File: src/rtl/instruction_fetch_unit.sv
// Fetch responder: turns a control-unit fetch request into one single-beat AXI4 read from ICCM.
// Zero-wait latency is 3 cycles from the sampled request to fetch_done; AR/R stalls add cycles one for one.
module instruction_fetch_unit #(
    parameter int               ID_W      = 4,
    parameter logic [ID_W-1:0]  AXI_ID    = '0,
    parameter logic [31:0]      NOP_INSTR = 32'h0000_0013
) (
    input  logic            clk,
    input  logic            reset,
    input  logic            fetch_en,
    input  logic [31:0]     fetch_address,
    output logic            fetch_done,
    output logic [31:0]     instruction,
    output logic            fetch_error,
    output logic            busy,
    output logic [31:0]     m_axi_araddr_iccm,
    output logic [1:0]      m_axi_arburst_iccm,
    output logic [ID_W-1:0] m_axi_arid_iccm,
    output logic [7:0]      m_axi_arlen_iccm,
    output logic [2:0]      m_axi_arsize_iccm,
    output logic            m_axi_arvalid_iccm,
    input  logic            m_axi_arready_iccm,
    input  logic [31:0]     m_axi_rdata_iccm,
    input  logic [ID_W-1:0] m_axi_rid_iccm,
    input  logic            m_axi_rlast_iccm,
    input  logic [1:0]      m_axi_rresp_iccm,
    input  logic            m_axi_rvalid_iccm,
    output logic            m_axi_rready_iccm
);

    localparam logic [1:0] IDLE = 2'd0;
    localparam logic [1:0] ADDR = 2'd1;
    localparam logic [1:0] DATA = 2'd2;
    localparam logic [1:0] DONE = 2'd3;

    logic [1:0]  state_q, state_d;
    logic [31:0] addr_q, addr_d;
    logic [31:0] instr_q, instr_d;
    logic        err_q, err_d;

    // Single-beat reads: RLAST carries no information here.
    logic unused_rlast;
    assign unused_rlast = m_axi_rlast_iccm;

    always_comb begin
        state_d = state_q;
        addr_d  = addr_q;
        instr_d = instr_q;
        err_d   = err_q;
        case (state_q)
            IDLE: begin
                if (fetch_en) begin
                    addr_d = fetch_address;
                    if (fetch_address[1:0] != 2'b00) begin
                        state_d = DONE;
                        err_d   = 1'b1;
                        instr_d = NOP_INSTR;
                    end else begin
                        state_d = ADDR;
                    end
                end
            end
            ADDR: begin
                if (m_axi_arready_iccm) state_d = DATA;
            end
            DATA: begin
                if (m_axi_rvalid_iccm) begin
                    state_d = DONE;
                    if (m_axi_rresp_iccm == 2'b00 && m_axi_rid_iccm == AXI_ID) begin
                        instr_d = m_axi_rdata_iccm;
                        err_d   = 1'b0;
                    end else begin
                        instr_d = NOP_INSTR;
                        err_d   = 1'b1;
                    end
                end
            end
            DONE:    state_d = IDLE;
            default: state_d = IDLE;
        endcase
    end

    always_ff @(posedge clk) begin
        if (reset) begin
            state_q <= IDLE;
            addr_q  <= '0;
            instr_q <= '0;
            err_q   <= 1'b0;
        end else begin
            state_q <= state_d;
            addr_q  <= addr_d;
            instr_q <= instr_d;
            err_q   <= err_d;
        end
    end

    assign fetch_done         = (state_q == DONE);
    assign fetch_error        = (state_q == DONE) && err_q;
    assign instruction        = instr_q;
    assign busy               = (state_q != IDLE);
    assign m_axi_araddr_iccm  = addr_q;
    assign m_axi_arvalid_iccm = (state_q == ADDR);
    assign m_axi_rready_iccm  = (state_q == DATA);
    assign m_axi_arburst_iccm = 2'b01;
    assign m_axi_arid_iccm    = AXI_ID;
    assign m_axi_arlen_iccm   = 8'd0;
    assign m_axi_arsize_iccm  = 3'b010;

endmodule

File: config.mk
export PLATFORM = ihp-sg13g2
export DESIGN_NAME = instruction_fetch_unit
export DESIGN_NICKNAME = d
export VERILOG_FILES = /design/src/rtl/instruction_fetch_unit.sv
export SDC_FILE = /design/constraint.sdc
export NUM_CORES = 1
export LEC_CHECK = 0
export BUFFER_PORTS_ARGS = -buffer_cell sg13g2_buf_2
export CORE_MARGIN = 20
export CORE_UTILIZATION = 45
export CTS_CLUSTER_SIZE = 4
export DETAILED_ROUTE_END_ITERATION = 16
export HOLD_SLACK_MARGIN = 0.15
export PLACE_DENSITY = 0.84
export SYNTH_ARGS = -nofsm -noshare
export SYNTH_HDL_FRONTEND = slang
export SYNTH_SLANG_ARGS = --single-unit
File: constraint.sdc
create_clock -name clk -period 1.3 [get_ports clk]
set_input_delay 0.26 -clock clk [delete_from_list [all_inputs] [get_ports clk]]
set_output_delay 0.26 -clock clk [all_outputs]
set_load 0.05 [all_outputs]
File: ihp-sg13g2_excerpts/config.mk
# Some lines of ihp-sg13g2/config.mk
# The design's config.mk overrides what is set with ?=.
export DONT_USE_CELLS += \
sg13g2_lgcp_1 \
sg13g2_sighold \
sg13g2_slgcp_1 \
sg13g2_dfrbp_2
export CORE_MARGIN ?= 17.5
export PLACE_DENSITY ?= 0.65
export MIN_ROUTING_LAYER    ?= Metal2
export MAX_ROUTING_LAYER    ?= Metal5
File: ihp-sg13g2_excerpts/tech.lef
# Some lines of ihp-sg13g2/lef/sg13g2_tech.lef
LAYER Metal1
  TYPE ROUTING ;
  DIRECTION HORIZONTAL ;
  PITCH 0.42 ;
  WIDTH 0.16 ;
END Metal1
LAYER Metal2
  TYPE ROUTING ;
  DIRECTION VERTICAL ;
  PITCH 0.48 ;
  WIDTH 0.20 ;
END Metal2
LAYER Metal3
  TYPE ROUTING ;
  DIRECTION HORIZONTAL ;
  PITCH 0.42 ;
  WIDTH 0.20 ;
END Metal3
LAYER Metal4
  TYPE ROUTING ;
  DIRECTION VERTICAL ;
  PITCH 0.48 ;
  WIDTH 0.20 ;
END Metal4
LAYER Metal5
  TYPE ROUTING ;
  DIRECTION HORIZONTAL ;
  PITCH 0.42 ;
  WIDTH 0.20 ;
END Metal5
# Some lines of ihp-sg13g2/lef/sg13g2_stdcell.lef
SITE CoreSite
  CLASS CORE ;
  SIZE 0.48 BY 3.78 ;
END CoreSite
File: ihp-sg13g2_excerpts/setRC.tcl
# Some lines of ihp-sg13g2/setRC.tcl
# Resistance in kohm and capacitance in pF, per um of wire. Final timing uses extracted values instead.
set_layer_rc -layer Metal2 -resistance 2.53519E-03 -capacitance 1.69121E-04
set_layer_rc -layer Metal3 -resistance 1.54329E-03 -capacitance 1.82832E-04
set_layer_rc -layer Metal4 -resistance 6.31424E-04 -capacitance 1.66454E-04
set_layer_rc -layer Metal5 -resistance 6.84051E-04 -capacitance 8.57431E-05
set_wire_rc -signal -resistance 2.07259E-03 -capacitance 1.73072E-04
set_wire_rc -clock -resistance 2.48603E-03 -capacitance 1.44812E-04
File: ihp-sg13g2_excerpts/cells.lib
/* Excerpt of the cell library that the flow read, with its values unchanged. Cells: for some kinds
   of gate, the type with the most total area after synthesis of the first run. Some cells of the
   worst setup path after synthesis of the first run are included. Some of that path's arcs have
   their delay table, in full. Other cells, attributes and tables are omitted. */
/* ihp-sg13g2/lib/sg13g2_stdcell_typ_1p20V_25C.lib */
library (sg13g2_stdcell_typ_1p20V_25C) {
  delay_model : table_lookup;
  capacitive_load_unit (1,pf);
  leakage_power_unit : "1pW";
  time_unit : "1ns";
  voltage_unit : "1V";
  nom_temperature : 25;
  nom_voltage : 1.2;
  operating_conditions (sg13g2_stdcell_typ_1p20V_25C) {
    process : 1;
    temperature : 25;
    voltage : 1.2;
  }
  lu_table_template (TIMING_DELAY_7x7ds1) {
    variable_1 : input_net_transition;
    variable_2 : total_output_net_capacitance;
  }
  cell (sg13g2_a21oi_1) {
    area : 9.072;
    cell_leakage_power : 114.477;
    pin (Y) {
      direction : "output";
      function : "!((A1*A2)+B1)";
      max_capacitance : 0.3;
    }
    pin (A1) {
      direction : "input";
      capacitance : 0.00301392;
    }
    pin (A2) {
      direction : "input";
      capacitance : 0.00304949;
    }
    pin (B1) {
      direction : "input";
      capacitance : 0.00287829;
    }
  }
  cell (sg13g2_buf_1) {
    area : 7.2576;
    cell_leakage_power : 110.317;
    pin (X) {
      direction : "output";
      function : "A";
      max_capacitance : 0.3;
      timing () {
        related_pin : "A";
        timing_sense : positive_unate;
        timing_type : combinational;
        cell_rise (TIMING_DELAY_7x7ds1) {
          index_1 ("0.0186, 0.0966, 0.174, 0.3294, 0.6408, 1.263, 2.5074");
          index_2 ("0.001, 0.0234, 0.039, 0.0648, 0.108, 0.18, 0.3");
          values ( \
            "0.0497009, 0.115315, 0.158891, 0.230819, 0.350969, 0.551218, 0.884669", \
            "0.0829743, 0.149228, 0.192875, 0.26469, 0.385024, 0.585176, 0.91895", \
            "0.103788, 0.170779, 0.214343, 0.286279, 0.406452, 0.606907, 0.940268", \
            "0.132908, 0.202704, 0.246186, 0.317797, 0.437829, 0.63809, 0.971759", \
            "0.172056, 0.249008, 0.292117, 0.363637, 0.483223, 0.683356, 1.01661", \
            "0.224761, 0.315172, 0.358203, 0.429152, 0.5489, 0.747993, 1.08054", \
            "0.295565, 0.406667, 0.45348, 0.525325, 0.64542, 0.845755, 1.1786" \
          );
        }
      }
    }
    pin (A) {
      direction : "input";
      capacitance : 0.00226339;
    }
  }
  cell (sg13g2_dfrbpq_1) {
    area : 48.9888;
    cell_leakage_power : 510.516;
    pin (Q) {
      direction : "output";
      function : "IQ";
      max_capacitance : 0.3;
    }
    pin (CLK) {
      direction : "input";
      capacitance : 0.00276968;
    }
    pin (D) {
      direction : "input";
      capacitance : 0.00141962;
    }
    pin (RESET_B) {
      direction : "input";
      capacitance : 0.00508666;
    }
    ff (IQ,IQN) {
      clear : "RESET_B'";
      clocked_on : "CLK";
      next_state : "D";
    }
  }
  cell (sg13g2_nand2_1) {
    area : 7.2576;
    cell_leakage_power : 81.2456;
    pin (Y) {
      direction : "output";
      function : "!(A*B)";
      max_capacitance : 0.3;
    }
    pin (A) {
      direction : "input";
      capacitance : 0.00288593;
    }
    pin (B) {
      direction : "input";
      capacitance : 0.00297812;
    }
  }
  cell (sg13g2_nor2_1) {
    area : 7.2576;
    cell_leakage_power : 82.9235;
    pin (Y) {
      direction : "output";
      function : "!(A+B)";
      max_capacitance : 0.3;
    }
    pin (A) {
      direction : "input";
      capacitance : 0.00304068;
    }
    pin (B) {
      direction : "input";
      capacitance : 0.00291906;
    }
  }
  cell (sg13g2_o21ai_1) {
    area : 9.072;
    pin (Y) {
      direction : "output";
      function : "!((A1+A2)*B1)";
      max_capacitance : 0.3;
      timing () {
        related_pin : "A1";
        timing_sense : negative_unate;
        timing_type : combinational;
        cell_rise (TIMING_DELAY_7x7ds1) {
          index_1 ("0.0186, 0.0966, 0.174, 0.3294, 0.6408, 1.263, 2.5074");
          index_2 ("0.001, 0.0234, 0.039, 0.0648, 0.108, 0.18, 0.3");
          values ( \
            "0.0668415, 0.223627, 0.330984, 0.508018, 0.804765, 1.29807, 2.12143", \
            "0.0953483, 0.256032, 0.363672, 0.540956, 0.837477, 1.33134, 2.15476", \
            "0.113884, 0.283765, 0.391799, 0.569293, 0.86581, 1.36012, 2.18272", \
            "0.14018, 0.334521, 0.447091, 0.626565, 0.923634, 1.41808, 2.24234", \
            "0.177062, 0.419033, 0.545726, 0.737104, 1.04045, 1.5361, 2.35958", \
            "0.230108, 0.545586, 0.69841, 0.92049, 1.25197, 1.76604, 2.59242", \
            "0.311662, 0.729801, 0.929623, 1.20332, 1.59581, 2.17108, 3.04503" \
          );
        }
      }
    }
    pin (A1) {
      direction : "input";
      capacitance : 0.00337155;
    }
    pin (A2) {
      direction : "input";
      capacitance : 0.0033406;
    }
    pin (B1) {
      direction : "input";
      capacitance : 0.00320963;
    }
  }
}
# The excerpt's cells in the synthesized netlist of the first run
# lib_cell count area_um2
set synth_cell_usage {}
lappend synth_cell_usage {dfrbpq_1 67 3282.2}
lappend synth_cell_usage {a21oi_1 64 580.6}
lappend synth_cell_usage {nand2_1 65 471.7}
lappend synth_cell_usage {buf_1 35 254.0}
lappend synth_cell_usage {nor2_1 10 72.6}
lappend synth_cell_usage {o21ai_1 3 27.2}
lappend synth_cell_usage {{other types (14)} 86 812.9}
lappend synth_cell_usage {{all cells} 330 5501.3}

# Slew, load and delay along the worst setup path after synthesis of the first run
# OpenSTA, ideal clock, no wires.
dict set report synth_path_start {
  path_kind {reg-to-reg}
  launch_clk_at_ns 0.0000
}
# lib_cell arc edge_in_out input_transition_ns load_pF cell_delay_ns t_out_ns
set synth_path_arcs {}
lappend synth_path_arcs {dfrbpq_1 CLK->Q rise->fall 0.0000 0.0199 0.1915 0.1915}
lappend synth_path_arcs {nor2_1 B->Y fall->rise 0.0686 0.0086 0.0978 0.2892}
lappend synth_path_arcs {inv_1 A->Y rise->fall 0.0960 0.0533 0.1873 0.4765}
lappend synth_path_arcs {o21ai_1 A1->Y fall->rise 0.1706 0.0027 0.1256 0.6021}
lappend synth_path_arcs {buf_2 A->X rise->rise 0.0780 0.0198 0.1137 0.7158}
lappend synth_path_arcs {buf_1 A->X rise->rise 0.0533 0.0227 0.1284 0.8442}
lappend synth_path_arcs {nand2b_1 A_N->Y rise->rise 0.1012 0.0030 0.0925 0.9368}
lappend synth_path_arcs {a21oi_1 A1->Y rise->fall 0.0550 0.0014 0.0550 0.9918}
dict set report synth_path_end {
  arrival_ns 0.9918
  required_ns 1.1740
  slack_ns 0.1822
}

==> flow_metrics.tcl, run 1 <==
set metrics [dict create \
    synth-warning-count 1 \
    cts_sinks 67 \
    wl_metal2_um 9110 \
    setup_viol 0 \
    grt.overflow.total 0 \
    switching_power_mw 1.11 \
    pin_count 162 \
    fin_hold_ws_ns 0.251 \
    nets 719 \
    cts_tree "built" \
    n_antenna_cell 0 \
    violations "max-fanout violations" \
    port_buffers 143 \
    clkTransAtPathRegs_ns 0.03 \
    grt_start_max_net_pins 17 \
    worstSetupPathType "input pin to flop" \
    metal4_length_um 557 \
    synth_cell_types 20 \
    dieArea_um2 22700 \
    tightestPinTransition_ns 0.187 \
    slew_viol_final 0 \
    fin_tns_setup_ns 0 \
    rsz0062_at_grt "false" \
    worstPathArrival_ns 1.46 \
    clkPwrFrac_pct 29.1 \
    dr.pass1.iters 4 \
    hold_viol_final 0 \
    ys_ff_latch 67 \
    wl_per_cell_um 25.8 \
    comb_power_share_pct 15.8 \
    dp.final_hpwl_um 11500 \
    clockRootBuffer "buf_4" \
    drv_fanout 1 \
    wl_um 16900 \
    grt_antenna_before_repair 0 \
    dr.first_iter.drc_count 167 \
    die_y_um 151 \
    p_per_area_nw_per_um2 590 \
    p_leak_nw 243 \
    synth_area_um2 5500 \
    intPower_mw 4.22 \
    slew_headroom_pct 92.5 \
    synth-seq-area-share_pct 59.7 \
    fmax_ghz 0.793 \
    area_growth_pct 64.4 \
    finalCriticalPeriod_ns 1.26 \
    pwr-share-seq_pct 55.1 \
    rows 28 \
    cts_buffers 17 \
    grt_pass1_vias 3321 \
    cp.required_ns 1.50 \
    nWellTaps 0 \
    drc 0 \
    finalCritPeriodShare_pct 97.0 \
    start_util_pct 47.1 \
    cp_max_fo 8 \
    clkLatencyLatePin_ns 0.33 \
    max-cap-violations 0 \
    r2r_cells 7 \
    dr_wl_metal3_um 7190 \
    endpoint_kind "flop" \
    die_w_um 151 \
    ant_nets 0 \
    status "finished, violations left" \
    syn_inst 330 \
    drive_above_1_share_pct 26.9 \
    whs_path_depth 5 \
    grt_util_all_layers_pct 10.1 \
    syn_avg_cell_area_um2 16.7 \
    hold_class "input pin to flop" \
    netSwitchingFraction_pct 20.8 \
    gp_congestion 0.610 \
    vias_per_cell 5.03 \
    peakVddDrop_v 0.0156 \
    via_count 3289 \
    cts.path.max_buffers 2 \
    core_area_um2 11700 \
    grt_pass1_wl_um 24700 \
    fin_skew_ns 0.00486 \
    htree_levels 4 \
    worstSetupStartpointType "input pin" \
]
-- final timing paths --
check	start	end	slack (ns)
max reg2reg	state_q[0]	instruction[25]	0.12
max	fetch_address[1]	instruction[19]	0.04
min	m_axi_rresp_iccm[1]	instruction[26]	0.25
min reg2reg	m_axi_araddr_iccm[15]	m_axi_araddr_iccm[15]	0.30
-- worst max-delay path: stages --
cell and delay [ns]:
dlygate4sd3_1 0.37, buf_2 0.09, o21ai_1 0.08, o21ai_1 0.16, buf_8 0.12, buf_8 0.08
buf_2 0.10, nand3_1 0.09, a21oi_1 0.11
-- kinds of logic (layout without fill, tap and decap cells) --
logic type	count (synthesis)	count (layout)	synth area share, %
and+or+nand+nor	149	149	22.6
AOI/OAI and AO/OA	67	67	11.0
DFF	67	67	59.7
buffers and inverters	45	287	6.43
other	2	84	0.264
-- layout by cell type (no fill, tap or decap) --
| cell | synthesis | routed |
|---|---|---|
| nor4_2 | 1 | 1 |
| nand3b_1 | 1 | 1 |
| nand2_1 | 65 | 65 |
| inv_1 | 3 | 16 |
| dlygate4sd3_1 | 0 | 67 |
| dfrbpq_2 | 0 | 1 |
| nor2_1 | 10 | 9 |
| buf_1 | 35 | 31 |
| buf_8 | 1 | 21 |
| nor3_1 | 3 | 3 |
| buf_4 | 1 | 3 |
| nor2_2 | 0 | 1 |
| nor2b_1 | 3 | 3 |
| o21ai_1 | 3 | 3 |
| dfrbpq_1 | 67 | 66 |
| and2_1 | 3 | 3 |
| a21oi_1 | 64 | 64 |
| tielo | 1 | 15 |
| tiehi | 1 | 69 |
| nand2b_1 | 32 | 32 |
| buf_2 | 5 | 149 |
| or4_1 | 2 | 2 |
| nand3_1 | 29 | 29 |
-- sequential cells by signal, indices dropped and copies added (netlist names) --
| name | flops |
|---|---|
| instruction | 32 |
| m_axi_araddr_iccm | 32 |
| state_q | 2 |
| err_q | 1 |
-- area by class of cell --
type                    instances  area, um^2
clock buffers                  17         392
clock inverters                13        70.8
fillers                       470        2640
inverters                       3        16.3
multi-input cells             216        1850
flip-flops and latches         67        3280
tie cells                      84         610
repair buffers                254        2820
-- repair_timing --
| item | 4_1_cts | 5_1_grt |
|---|---|---|
| setup endpoints to repair | 0 | 12 |
| hold buffers | 67 | 0 |
| gates resized for setup | 0 | 8 |
| setup buffers | 0 | 2 |
| hold endpoints to repair | 66 | 0 |
-- through the flow --
stage	setup slack (ns)	instance area, um^2	cells	utilization [%]	total power [mW]
after floorplan	0.182	6100	412	-	3.40
after global placement	0.0604	7440	555	63.7	3.62
after detailed placement	0.0310	7440	555	63.7	3.64
after CTS	0.000812	9000	652	77.0	5.32
after global routing	0.00331	9040	654	77.4	5.51
final	0.0386	9040	654	77.4	5.34
-- routing by layer --
metal,vias up,global-route usage [%],part of all wire (%)
Metal1,1680,-,-
Metal2,1502,27.0,54
Metal3,107,14.8,43
Metal4,0,0.186,3.3
Metal5,-,0,0
-- power by group through the flow --
stage                     Clock [mW]  Sequential, mW  Combinational, mW
after global placement             0            2.96              0.665
after floorplan                    0            3.09              0.308
after global routing            1.67            2.94              0.894
after CTS                       1.58            2.94              0.805
after detailed placement           0            2.96              0.679
final                           1.55            2.94              0.845
-- Yosys cell counts --
cell      instances  share of area (%)
nand2b_1         32                5.3
nor3_1            3               0.49
a21oi_1          64                 11
nand2_1          65                8.6
nor2b_1           3               0.49
nor4_2            1               0.40
nor2_1           10                1.3
inv_1             3               0.30
o21ai_1           3               0.49
or4_1             2               0.53
buf_2             5               0.82
tiehi             1               0.13
tielo             1               0.13
buf_4             1               0.26
buf_8             1               0.43
nand3b_1          1               0.23
nand3_1          29                4.8
dfrbpq_1         67                 60
buf_1            35                4.6
and2_1            3               0.49
Power figures use the tool's default switching activity.
==> run 2, diff against run 1 <==
Settings changed: CORE_ASPECT_RATIO set to 1.2, SLEW_MARGIN set to 30.
==> run 2 against run 1 <==
  * The run still ends with max-fanout violations unresolved
  * Die area is 0.17% higher
  * Non-clock buffer count is 3 higher
  * First-iteration DRC count is 35% higher
  * Largest power group unchanged
==> flow_metrics.tcl, run 2 (synthesized netlist as in run 1, its figures left out) <==
set metrics [dict create \
    dp_cells 557 \
    dr_wl_metal3_um 6990 \
    peakVddDrop_v 0.00882 \
    nets 722 \
    cts.path.max_buffers 2 \
    multiInputGateArea_um2 1870 \
    status "finished, violations left" \
    grt_start_max_net_pins 17 \
    drive_above_1_share_pct 27.9 \
    grt_antenna_before_repair 0 \
    grt.overflow.total 0 \
    core_area_um2 11800 \
    area_growth_pct 65.9 \
    fin_hold_ws_ns 0.247 \
    n_antenna_cell 0 \
    hold_viol_final 0 \
    port_buffers 143 \
    hold_class "input pin to flop" \
    final_cell_mix "buf_2 (149), tiehi (69), dlygate4sd3_1 (67), nand2_1 (65), dfrbpq_1 (65)" \
    final_core_util_pct 77.6 \
    drv_fanout 1 \
    dr.first_iter.drc_count 225 \
    layout.cells.non_filler 657 \
    grt_util_all_layers_pct 10.3 \
    metal4_length_um 738 \
    clkLatencyLatePin_ns 0.33 \
    tightestPinTransition_ns 0.192 \
    cp_max_fo 8 \
    violations "max-fanout violations" \
    slew_viol_final 0 \
    htree_levels 4 \
    pin_count 162 \
    endpoint_kind "flop" \
    cts_sinks 67 \
    rows 31 \
    p_total_mw 5.38 \
    worstSetupStartpointType "flop" \
    wl_metal2_um 9230 \
    cts_buffers 17 \
    finalCritPeriodShare_pct 96.5 \
    setup_viol 0 \
    dp.final_hpwl_um 11100 \
    dr.pass1.iters 4 \
    layout_commonest_cell "buf_2" \
    start_util_pct 46.8 \
    finalCriticalPeriod_ns 1.25 \
    final-seq-area_um2 3290 \
    p_per_area_nw_per_um2 589 \
    dieArea_um2 22700 \
    cp.required_ns 1.49 \
    grt_pass1_wl_um 25100 \
    fmax_ghz 0.797 \
    wl_um 17000 \
    worstSetupPathType "flop to flop" \
    cts_tree "built" \
    p_leak_nw 246 \
    slew_headroom_pct 92.3 \
    max-cap-violations 0 \
    ant_nets 0 \
    clockRootBuffer "buf_4" \
    die_w_um 141 \
    via_count 3369 \
    nWellTaps 0 \
    fin_skew_ns 0.00367 \
    grt_pass1_vias 3395 \
    wl_per_cell_um 25.8 \
    die_y_um 161 \
    clkTransAtPathRegs_ns 0.03 \
    vias_per_cell 5.13 \
    worstPathArrival_ns 1.45 \
    n_fill_cell 472 \
    gp_congestion 0.583 \
    drc 0 \
]
[run 2: final timing paths]
| kind | start | endpoint | slack (ns) | cells after the start |
|---|---|---|---|---|
| hold / removal | fetch_en | state_q[0] | 0.25 | 4 |
| setup reg to reg | state_q[1] | instruction[23] | 0.05 | 9 |
| setup / recovery | state_q[1] | instruction[23] | 0.05 | 9 |
| hold reg to reg | m_axi_araddr_iccm[12] | m_axi_araddr_iccm[12] | 0.30 | 2 |
[run 2: worst max-delay path, cell delays in order, from the launching register on]
cell	delay, ns
dfrbpq_2	0.21
nor2_2	0.08
inv_1	0.05
o21ai_1	0.14
buf_8	0.12
buf_8	0.07
buf_4	0.11
buf_8	0.09
nand3_1	0.13
a21oi_2	0.13
[run 2: report_power, final]
| group | internal [mW] | total, mW | switching, mW |
|---|---|---|---|
| sequential | 2.90 | 2.94 | 0.0350 |
| combinational | 0.389 | 0.871 | 0.482 |
| clock | 0.957 | 1.57 | 0.609 |
| total | 4.25 | 5.38 | 1.13 |
[run 2: what timing repair did]
| action | CTS | global route |
|---|---|---|
| hold endpoints to repair | 66 | 0 |
| endpoints found under the setup margin | 10 | 17 |
| gates cloned | 0 | 0 |
| pin swaps | 0 | 2 |
| setup buffers | 0 | 3 |
| hold buffers | 67 | 0 |
| gates resized for setup | 4 | 9 |
[run 2: final cells by class]
cell class | count | share of cell area [%]
multi-input cells | 216 | 20.5
flip-flops and latches | 67 | 36.0
repair buffers | 257 | 31.6
clock inverters | 13 | 0.776
inverters | 3 | 0.179
tie cells | 84 | 6.68
clock buffers | 17 | 4.30
[run 2: metal layers]
layer   vias up  part of all wire, %  track usage [%]
Metal1     1689                    -                -
Metal3      114                   41             14.7
Metal2     1566                   54             27.9
Metal5        -                    0                0
Metal4        0                  4.4            0.390
[run 2: per-stage QoR]
| stage | setup slack, ns | setup TNS, ns | instance area, um^2 |
|---|---|---|---|
| after global routing | -0.0446 | -0.0446 | 9120 |
| after floorplan | 0.182 | 0 | 6100 |
| final | 0.0452 | 0 | 9120 |
| after global placement | 0.0580 | 0 | 7460 |
| after detailed placement | -0.134 | -0.568 | 7460 |
| after CTS | 0.0148 | 0 | 9040 |
==> run 3, diff against run 2 <==
Settings changed: ABC_AREA set to 1, PLACE_DENSITY 0.84 to 0.82.
==> run 3 against run 2 <==
  * The run still ends with max-fanout violations unresolved
  * Register-to-register slack improved by 0.14 ns
  * First-iteration DRC count fell by 40%
  * Clock power barely moved
  * Utilization fell by 8.8 points
  * Critical path depth fell by 5
  * Final cell count rose by 13%
  * Highest routed layer unchanged
==> flow_metrics.tcl, run 3 <==
set metrics [dict create \
    yosys.area.top_type_share_pct 52.3 \
    port_buffers 143 \
    max-cap-violations 0 \
    cts.path.max_buffers 2 \
    yosysTopAreaCell "dfrbpq_1" \
    area_growth_pct 47.1 \
    ys_ff_latch 67 \
    htree_levels 4 \
    dr.pass1.iters 4 \
    whs_path_depth 4 \
    setup_viol 0 \
    wl_per_cell_um 22.8 \
    final_cell_mix "buf_2 (145), nand2_1 (131), inv_1 (83), tiehi (69), dfrbpq_1 (65)" \
    drc 0 \
    slew_viol_final 0 \
    crit_path_max_incr_delay_ns 0.23 \
    r2r_cells 8 \
    hold_class "input pin to flop" \
    finalCritPeriodShare_pct 92.6 \
    hold_viol_final 0 \
    metal4_length_um 963 \
    fin_tns_setup_ns 0 \
    n_fill_cell 661 \
    pin_count 162 \
    dieArea_um2 25000 \
    drv_fanout 1 \
    synthTopCellsByArea "dfrbpq_1 (52%), nand2_1 (15%), inv_1 (6.1%)" \
    tightestPinTransition_ns 0.226 \
    wl_um 16900 \
    dr.first_iter.drc_count 136 \
    nets 808 \
    status "finished, violations left" \
    rsz0062_at_grt "false" \
    gp_congestion 0.571 \
    crit_chain "inv_4, nor2_2, buf_1, buf_2" \
    endpoint_kind "output pin" \
    cp_max_fo 7 \
    p_leak_nw 327 \
    cts_sinks 67 \
    yosys-top-cells-count "nand2_1 (131), inv_1 (70), dfrbpq_1 (67), a21oi_1 (33), nor2b_1 (33)" \
    layout_commonest_cell "buf_2" \
    start_util_pct 46.8 \
    ant_nets 0 \
    nWellTaps 0 \
    rows 33 \
    grt_antenna_before_repair 0 \
    grt.overflow.total 0 \
    synth_cell_types 18 \
    cts_buffers 17 \
    clkTransAtPathRegs_ns 0.03 \
    grt_start_max_net_pins 17 \
    wl_metal2_um 9190 \
    synth_ff_type "dfrbpq_1" \
    synth-warning-count 1 \
    slowest_stage "dfrbpq_2" \
    yosysMostFrequentCell "nand2_1" \
    dp.final_hpwl_um 12300 \
    die_w_um 148 \
    cts_tree "built" \
    finalCriticalPeriod_ns 1.20 \
    post_cts.repair.setup_buffers 0 \
    via_count 3584 \
    core_area_um2 13400 \
    vias_per_cell 4.82 \
    peakVddDrop_v 0.00913 \
    p_total_mw 6.81 \
    fin_skew_ns 0.00593 \
    violations "max-fanout violations" \
    synth-seq-area-share_pct 52.3 \
    clockRootBuffer "buf_4" \
    clkLatencyLatePin_ns 0.34 \
    worstPathArrival_ns 0.94 \
    drive_above_1_share_pct 24.6 \
    syn_avg_cell_area_um2 14.1 \
    grt_pass1_wl_um 25400 \
    die_y_um 169 \
    syn_inst 446 \
    fmax_ghz 0.831 \
    cp.required_ns 1.04 \
    synth_area_um2 6270 \
    dr_wl_metal3_um 6750 \
    n_antenna_cell 0 \
    worstSetupPathType "flop to output pin" \
    layout.cells.non_filler 743 \
    grt_pass1_vias 3519 \
    p_per_area_nw_per_um2 738 \
    worstSetupStartpointType "flop" \
    slew_headroom_pct 91.0 \
    grt_util_all_layers_pct 9.41 \
    dp_cells 674 \
]
run 3: worst paths after layout:
| check | start | endpoint | slack, ns |
|---|---|---|---|
| max reg2reg | state_q[1] | instruction[18] | 0.19 |
| min reg2reg | m_axi_araddr_iccm[13] | m_axi_araddr_iccm[13] | 0.29 |
| min | m_axi_rdata_iccm[30] | instruction[30] | 0.16 |
| max | state_q[1] | m_axi_rready_iccm | 0.1 |
run 3: power by group:
| part | internal [mW] | switching [mW] |
|---|---|---|
| logic | 0.638 | 1.24 |
| registers | 3.23 | 0.116 |
| clock network | 0.957 | 0.628 |
| total | 4.83 | 1.98 |
run 3: timing repair:
action / CTS / global route
gates resized for setup: 0 / 2
hold buffers: 35 / 4
setup endpoints to repair: 0 / 5
endpoints found under the hold margin: 35 / 4
run 3: cells by family (layout without fill, tap and decap cells):
kind of cell	Yosys count	in the layout	share of synthesized area [%]
AO/OA/AOI/OAI	65	65	9.40
AND/OR/NAND/NOR	201	201	25.3
other	2	84	0.231
buffers and inverters	111	326	12.7
flip-flops	67	67	52.3
run 3: worst max-delay path: cells and delay by family, from the launching register on:
family                 cells  cell delay [ns]
flip-flops                 1             0.23
AND/OR/NAND/NOR            1             0.08
buffers and inverters      3             0.29
run 3: area by class of cell:
class	instances	area [um^2]	area share, %
clock buffer	17	392	4.25
clock inverter	13	70.8	0.767
inverter	71	392	4.25
multi-input combinational	266	2180	23.6
sequential	67	3290	35.6
tie	84	610	6.61
timing repair buffer	225	2300	24.9
run 3: per-stage QoR:
step | hold slack [ns] | area, um^2 | utilization [%] | worst slack [ns]
after floorplan | 0.319 | 6870 | - | 0.177
after global placement | 0.274 | 8120 | 60.6 | 0.158
after detailed placement | 0.277 | 8120 | 60.6 | 0.0681
after CTS | 0.150 | 9160 | 68.3 | 0.00951
after global routing | 0.152 | 9230 | 68.8 | 0.0122
final | 0.158 | 9230 | 68.8 | 0.0964
run 3: routing by layer:
metal | up-vias | part of all wire (%) | track usage (%)
Metal5 | - | 0 | 0
Metal4 | 0 | 5.7 | 0.149
Metal3 | 135 | 40 | 12.8
Metal2 | 1575 | 54 | 26.4
Metal1 | 1874 | - | -
